## src/rtl/mem_port_arbiter.sv

```systemverilog
// mem_port_arbiter: round-robin N-port arbiter onto one external memory port; define ARB_TIMEOUT_EN to add a WAIT watchdog
module mem_port_arbiter #(
  parameter int NUM_PORTS   = 2,
  parameter int ADDR_W      = 32,
  parameter int DATA_W      = 32,
  parameter int TIMEOUT_CYC = 255
) (
  input  logic                          clk,
  input  logic                          rst,
  input  logic [NUM_PORTS-1:0]          port_req,
  input  logic [NUM_PORTS-1:0]          port_we,
  input  logic [NUM_PORTS*ADDR_W-1:0]   port_addr,
  input  logic [NUM_PORTS*DATA_W-1:0]   port_wdata,
  input  logic [NUM_PORTS*DATA_W/8-1:0] port_be,
  output logic [DATA_W-1:0]             port_rdata,
  output logic [NUM_PORTS-1:0]          port_done,
  output logic [NUM_PORTS-1:0]          port_stall,
  output logic [NUM_PORTS-1:0]          port_err,
  output logic                          mem_req,
  output logic                          mem_we,
  output logic [ADDR_W-1:0]             mem_addr,
  output logic [DATA_W-1:0]             mem_wdata,
  output logic [DATA_W/8-1:0]           mem_be,
  input  logic                          mem_ready,
  input  logic [DATA_W-1:0]             mem_rdata
);
  localparam int PW = $clog2(NUM_PORTS);
  localparam int BW = DATA_W / 8;
  typedef enum logic [1:0] {IDLE, WAIT, RESP} stateT;
  stateT state;
  logic [PW-1:0] rrPtr, grant, nextGrant, rrNext;
  logic [NUM_PORTS-1:0] hiReq, cand;
  logic selWe;
  logic [ADDR_W-1:0] selAddr;
  logic [DATA_W-1:0] selWdata;
  logic [BW-1:0] selBe;
  logic timedOut;
  assign port_stall = port_req & ~port_done;
  assign rrNext = (grant == PW'(NUM_PORTS - 1)) ? '0 : grant + 1'b1;
`ifdef ARB_TIMEOUT_EN
  localparam int CW = $clog2(TIMEOUT_CYC + 1);
  logic [CW-1:0] waitCnt;
  assign timedOut = (waitCnt == CW'(TIMEOUT_CYC - 1));
`else
  assign timedOut = 1'b0;
  assign port_err = '0;
`endif
  // Pick the first requester at or above rrPtr, else wrap to the lowest requester, and mux its payload
  always_comb begin
    hiReq = '0;
    for (int i = 0; i < NUM_PORTS; i++) hiReq[i] = port_req[i] && (PW'(i) >= rrPtr);
    cand = (|hiReq) ? hiReq : port_req;
    nextGrant = '0;
    selWe = 1'b0;
    selAddr = '0;
    selWdata = '0;
    selBe = '0;
    for (int i = NUM_PORTS - 1; i >= 0; i--) begin
      if (cand[i]) begin
        nextGrant = PW'(i);
        selWe = port_we[i];
        selAddr = port_addr[i*ADDR_W +: ADDR_W];
        selWdata = port_wdata[i*DATA_W +: DATA_W];
        selBe = port_be[i*BW +: BW];
      end
    end
  end
  // IDLE -> WAIT -> RESP -> IDLE: one transaction in flight, done/err pulse during RESP
  always_ff @(posedge clk) begin
    if (rst) begin
      state <= IDLE;
      rrPtr <= '0;
      grant <= '0;
      mem_req <= 1'b0;
      mem_we <= 1'b0;
      mem_addr <= '0;
      mem_wdata <= '0;
      mem_be <= '0;
      port_rdata <= '0;
      port_done <= '0;
`ifdef ARB_TIMEOUT_EN
      port_err <= '0;
      waitCnt <= '0;
`endif
    end else begin
      port_done <= '0;
`ifdef ARB_TIMEOUT_EN
      port_err <= '0;
`endif
      case (state)
        IDLE: begin
          if (|port_req) begin
            grant <= nextGrant;
            mem_req <= 1'b1;
            mem_we <= selWe;
            mem_addr <= selAddr;
            mem_wdata <= selWdata;
            mem_be <= selBe;
            state <= WAIT;
`ifdef ARB_TIMEOUT_EN
            waitCnt <= '0;
`endif
          end
        end
        WAIT: begin
          if (mem_ready || timedOut) begin
            mem_req <= 1'b0;
            port_done[grant] <= 1'b1;
            port_rdata <= mem_ready ? (mem_we ? port_rdata : mem_rdata) : '1;
            rrPtr <= rrNext;
            state <= RESP;
          end
`ifdef ARB_TIMEOUT_EN
          port_err[grant] <= timedOut & ~mem_ready;
          waitCnt <= waitCnt + 1'b1;
`endif
        end
        default: state <= IDLE;
      endcase
    end
  end
endmodule

```

## config.mk

```make
export PLATFORM = asap7
export DESIGN_NAME = mem_port_arbiter
export DESIGN_NICKNAME = d
export VERILOG_FILES = /design/src/rtl/mem_port_arbiter.sv
export SDC_FILE = /design/constraint.sdc
export NUM_CORES = 1
export LEC_CHECK = 0
export ABC_AREA = 1
export BUFFER_PORTS_ARGS = -buffer_cell BUFx4_ASAP7_75t_R
export CORE_MARGIN = 2.5
export CORE_UTILIZATION = 41
export CORNER = BC
export CTS_BUF_LIST = BUFx8_ASAP7_75t_R
export CTS_CLUSTER_DIAMETER = 30
export DETAILED_ROUTE_END_ITERATION = 8
export GPL_TIMING_DRIVEN = 0
export MAX_ROUTING_LAYER = M5
export PLACE_DENSITY = 0.74
export SYNTH_ARGS = -nofsm -noshare
export SYNTH_HDL_FRONTEND = slang
export SYNTH_SLANG_ARGS = --single-unit
```

## constraint.sdc

```tcl
# times in ps, capacitances in fF
create_clock -name clk -period 320 [get_ports clk]
set_clock_uncertainty 10 [all_clocks]
set_input_delay 32 -clock clk [delete_from_list [all_inputs] [get_ports clk]]
set_output_delay 32 -clock clk [all_outputs]
set_load 10 [all_outputs]
```

==> flow_summary.yaml, run 1 <==
run_status:
  outcome: "finished, final reports clean"
cts:
  clock_sinks: 108
  cts_setup_buffers: 0
  root_buffer: "BUFx8"
  insertion_delay_ps: 44
  cts_buffers: 9
  clock_path_buffers: 2
  cts_tree: "built"
  clk_pin_slew_ps: 18
  htree_levels: 3
power:
  p_total_mw: 1.74
  leakage_nw: 84.5
  peakVddDrop_uv: 3940
  p_per_area_nw_per_um2: 11900
global_route:
  grt_max_degree: 23
  grt_pass1_vias: 7871
  grtUsageTotal: 0.106
  grt.overflow.total: 0
  grt_pass1_wl_mm: 4.44
yosys:
  netlist_instances: 817
  ys_warn_count: 1
  yosysSeqAreaShare: 0.306
  synth_top_area_share: 0.306
  netlist_area_um2: 103
  synth_area_leaders: "DFFHQNx1, AOI211x1, AOI21x1, OAI21x1, NOR2x2"
  yosysTopAreaCell: "DFFHQNx1"
  synth_cell_types: 21
  synth-seq-cells: 108
  syn_avg_cell_area_um2: 0.126
place:
  hpwl_mm: 2.40
  place_congestion: 0.571
  io_buffers: 278
worst_setup_path:
  worstPathArrival_ps: 195
  crit_path_cell_trace: "INVx1 > BUFx2 > BUFx4"
  critPathBufInv: 3
  cpPeakStageDelay_ps: 40
  cp-end-kind: "primary output"
  cp_top_family: "buffers and inverters"
  crit_required_ps: 278
  startpoint_type: "register"
  crit_type: "register to primary output"
  path_max_fanout: 10
  slowest_stage: "BUFx2"
timing:
  finalSetupViolations: 0
  hold_viol: 0
  min_period_ps: 237
  worstMarginPinSlew_ps: 73.5
  timing.hold.ws_ps: 3.88
  slew_violations: 0
  timing.fmax_mhz: 4220
  fin_crit_sh: 0.740
  tns_ps: 0
  grt_setup_unrepaired: "no"
  slew_headroom: 0.770
floorplanning:
  core_area_um2: 243
  floorplan.initialDensity: 0.425
  io_pins: 283
  dieHeight_um: 20.9
  row_count: 57
  die-area_um2: 435
  chipWidth_um: 20.9
routing:
  route.detailed.drc: 0
  drt_iter0_drc: 91
  drt.antenna.violating_nets: 0
  wl_per_cell_um: 2.22
  drt-pass1-iter-count: 4
  wl_mm: 2.95
  vias: 8000
  vias_per_cell: 6.02
layout:
  diodes: 0
  area_growth_pct: 41.0
  final_util: 0.599
  layout_common_cells: "BUFx4, INVx1, BUFx2, DFFHQNx1, NAND2x1"
  fillers: 1254
  fin_nets: 1384
  drive_above_1_share: 0.449
  final_common_cell: "BUFx4"
run:
  maxCapViolations: 0
hold_path:
  hold_path.class: "input port to register"
## per-stage QoR
| step | area (µm²) | setup slack (ps) | std cells |
|---|---|---|---|
| floorplan | 103 | 149 | 818 |
| global placement | 135 | 131 | 1210 |
| detailed placement | 135 | 130 | 1210 |
| CTS | 145 | 81.0 | 1328 |
| global route | 145 | 74.8 | 1328 |
| finish | 145 | 83.1 | 1328 |
## where the power goes
group	total (mW)	switching (mW)	internal, mW
sequential	0.588	0.0134	0.575
combinational	0.760	0.467	0.293
clock	0.387	0.231	0.156
## cell usage after synthesis
library cell,number
BUFx3,11
NOR2x2,72
AO21x1,1
OA21x2,2
AND2x2,3
BUFx6f,3
BUFx4f,2
OAI21x1,102
BUFx12f,7
AOI21x1,102
TIELOx1,1
INVx8,1
BUFx2,44
NAND2x1,105
INVx2,3
AOI211x1,70
NOR2x1,2
AND3x1,1
NAND3x2,1
DFFHQNx1,108
INVx1,176
## sequential cells by signal, indices dropped and copies added, names as in the netlist
name and count:
mem_addr 32, mem_wdata 32, port_rdata 32, mem_be 4, port_done 2, state 2, grant 1, mem_req 1
mem_we 1, rrPtr 1
## what timing repair did
action	in CTS	in global routing
endpoints found under the hold margin	104	0
hold buffers	102	0
resized for setup	0	0
## kinds of logic (layout without fill, tap and decap cells)
logic type,Yosys count,after routing,synth area share
other cells,1,2,0.000424
compound gates,277,277,0.353
flops,108,108,0.306
simple gates,184,184,0.199
buf+inv,247,643,0.143
## area by class of cell
type | count | area [µm²] | area share
buffer | 67 | 6.68 | 0.0459
clock buffer | 9 | 1.57 | 0.0108
clock inverter | 7 | 1.55 | 0.0106
inverter | 180 | 8.02 | 0.0552
multi-input combinational | 461 | 56.8 | 0.391
sequential | 108 | 31.5 | 0.217
tap | 114 | 3.32 | 0.0229
tie | 2 | 0.0875 | 0.000602
timing repair buffer | 380 | 35.8 | 0.246
## routing by layer
metal | part of all wire | global-route usage | wire [µm] | vias to the layer above
M1 | - | - | - | 3336
M2 | 0.37 | 0.172 | 1100 | 4062
M3 | 0.39 | 0.139 | 1160 | 452
M4 | 0.15 | 0.0534 | 447 | 150
M5 | 0.082 | 0.0392 | 243 | 0
M6 | 0 | - | 0 | 0
M7 | 0 | - | 0 | -
## worst min-delay path, cell delays in order
cell,delay [ps]
BUFx2,11
BUFx3,18
AOI21x1,8
## final timing paths
check,startpoint,to,slack (ps),cells past startpoint
max,mem_we,mem_we,83,3
min,rst,port_rdata[28],4,3
max reg2reg,state[1],mem_addr[8],130,6
min reg2reg,port_rdata[26],port_rdata[26],33,3
(Power assumes the default switching activity.)
==> run 2, diff against run 1 <==
- ABC_AREA: 1 -> 0
- PLACE_DENSITY: 0.74 -> 0.78
- clock period: 320 -> 210 ps (I/O delays scaled with it)
==> flow_summary.yaml, run 2 <==
yosys:
  synth_common_cells: "INVx1, OA21x2, DFFHQNx1, OA211x2, NAND2x1"
  syn_avg_cell_area_um2: 0.121
  yosysSeqAreaShare: 0.339
  async_flop_share: 0
  synth_area_leaders: "DFFHQNx1, OA21x2, OA211x2, OAI21x1, INVx1"
  synth_top_area_share: 0.339
  ys_warn_count: 1
  netlist_area_um2: 93.0
  synth_cell_types: 21
  synth-seq-cells: 108
  synth-main-ff-cell: "DFFHQNx1"
  yosysTopAreaCell: "DFFHQNx1"
  yosysMostFrequentCell: "INVx1"
  netlist_instances: 766
hold_path:
  hold_path_depth: 4
  hold_path.class: "input port to register"
timing:
  slew_headroom: 0.842
  timing.fmax_mhz: 5310
  fin_crit_sh: 0.897
  tns_ps: 0
  hold_viol: 0
  grt_setup_unrepaired: "no"
  slew_violations: 0
  finalSetupViolations: 0
  worstMarginPinSlew_ps: 50.4
  min_period_ps: 188
cts:
  cts_setup_buffers: 0
  htree_levels: 3
  insertion_delay_ps: 44
  clk_pin_slew_ps: 17
  root_buffer: "BUFx8"
  clock_path_buffers: 2
  clock_sinks: 108
  cts_resized: 0
  cts_tree: "built"
  cts_buffers: 9
layout:
  final_common_cell: "BUFx4"
  area_growth_pct: 42.5
  fin_nets: 1298
  postLayoutCellArea_um2: 133
  stdcell_count: 1238
  diodes: 0
  drive_above_1_share: 0.590
  layout_common_cells: "BUFx4, INVx1, OA21x2, BUFx2, DFFHQNx1"
  reg_top3: "mem_addr (32), mem_wdata (32), port_rdata (32)"
power:
  seqPwrFrac: 0.352
  combPwrFrac: 0.430
  p_per_area_nw_per_um2: 19700
  sw_frac_of_total: 0.380
  switchingPower_mw: 0.992
  peakVddDrop_uv: 5580
  leakage_nw: 80.2
  clock_power_share: 0.218
  power.internal_mw: 1.62
routing:
  drt.antenna.violating_nets: 0
  route.detailed.drc: 0
  wl_mm: 3.14
  vias_per_cell: 6.75
  drt_iter0_drc: 180
  wl_per_cell_um: 2.53
  vias: 8357
  drt-pass1-iter-count: 4
worst_setup_path:
  worst-r2r-cell-count: 6
  crit_path_cell_trace: "OA211x2 > BUFx6f > BUFx12f > BUFx6f > OAI21x1 > OA21x2"
  path_max_fanout: 10
  cp-end-kind: "register"
  cpPeakStageDelay_ps: 50
  crit_required_ps: 236
  slowest_stage: "DFFHQNx1"
  crit_top_cell: "BUFx6f"
  startpoint_type: "register"
  worstPathArrival_ps: 214
  crit_type: "register to register"
place:
  place_inst: 1154
  hpwl_mm: 2.45
  place_congestion: 0.613
  io_buffers: 277
  place_area_um2: 125
run:
  maxCapViolations: 0
floorplanning:
  row_count: 55
  dieHeight_um: 20.1
  chipWidth_um: 20.1
  floorplan.initialDensity: 0.417
  die-area_um2: 402
  core_area_um2: 223
  io_pins: 283
global_route:
  grt.overflow.total: 0
  grtUsageTotal: 0.118
  grt_pass1_wl_mm: 4.59
  grt_max_degree: 22
  grt_pass1_vias: 7934
run_status:
  outcome: "finished, final reports clean"
==> run 2: area by class of cell <==
class | count | area, µm²
Fill cell | 1214 | 90.4
Multi-Input combinational cell | 428 | 47.5
Timing Repair Buffer | 345 | 33.2
Sequential cell | 108 | 31.5
Buffer | 86 | 7.70
Inverter | 143 | 6.27
Tap cell | 110 | 3.21
Clock buffer | 9 | 1.57
Clock inverter | 7 | 1.46
Tie cell | 2 | 0.0875
==> run 2: cell families after synthesis <==
kind of cell           synth area share
other                          0.000470
flip-flops                        0.339
AO/OA/AOI/OAI                     0.393
AND/OR/NAND/NOR                   0.118
buffers and inverters             0.150
==> run 2: per-stage QoR <==
stage | total power [mW] | setup WS (ps) | hold WS (ps) | util
floorplan | 1.72 | 21.8 | 13.7 | -
finish | 2.61 | 21.6 | 1.53 | 0.594
CTS | 2.62 | 23.9 | 0.0687 | 0.594
global placement | 2.04 | 21.9 | 28.9 | 0.559
detailed placement | 2.04 | 19.6 | 29.3 | 0.559
global route | 2.67 | 14.8 | 0.240 | 0.594
==> run 2: power by group through the flow <==
stage	Clock [mW]	Combinational (mW)	Sequential (mW)
2_1_floorplan	0	0.774	0.942
3_3_place_gp	0	1.09	0.945
3_5_place_dp	0	1.10	0.945
4_1_cts	0.574	1.13	0.918
5_1_grt	0.594	1.16	0.920
6_report	0.569	1.12	0.917
==> run 2: worst paths after layout <==
path                  startpoint        endpoint  slack (ps)
hold reg to reg   port_rdata[29]  port_rdata[29]          31
setup reg to reg        state[0]    mem_wdata[5]          22
hold / removal    port_wdata[35]    mem_wdata[3]           2
setup / recovery        state[0]    mem_wdata[5]          22
==> run 2: metal layers <==
metal	track usage	vias to the layer above	routed length, µm
M7	-	-	0
M6	-	0	0
M5	0.0538	0	318
M4	0.0458	194	383
M3	0.159	563	1290
M2	0.189	4293	1140
M1	-	3307	-
==> run 2: critical path: cells and delay by family (launching register included) <==
family	cells	cell delay, ps
AOI/OAI and AO/OA	3	62
buffers and inverters	3	51
DFF	1	50
==> run 2: what timing repair did <==
action                                 in CTS  in global routing
setup endpoints to repair                   0                  0
hold buffers                               68                  0
endpoints found under the hold margin      68                  0
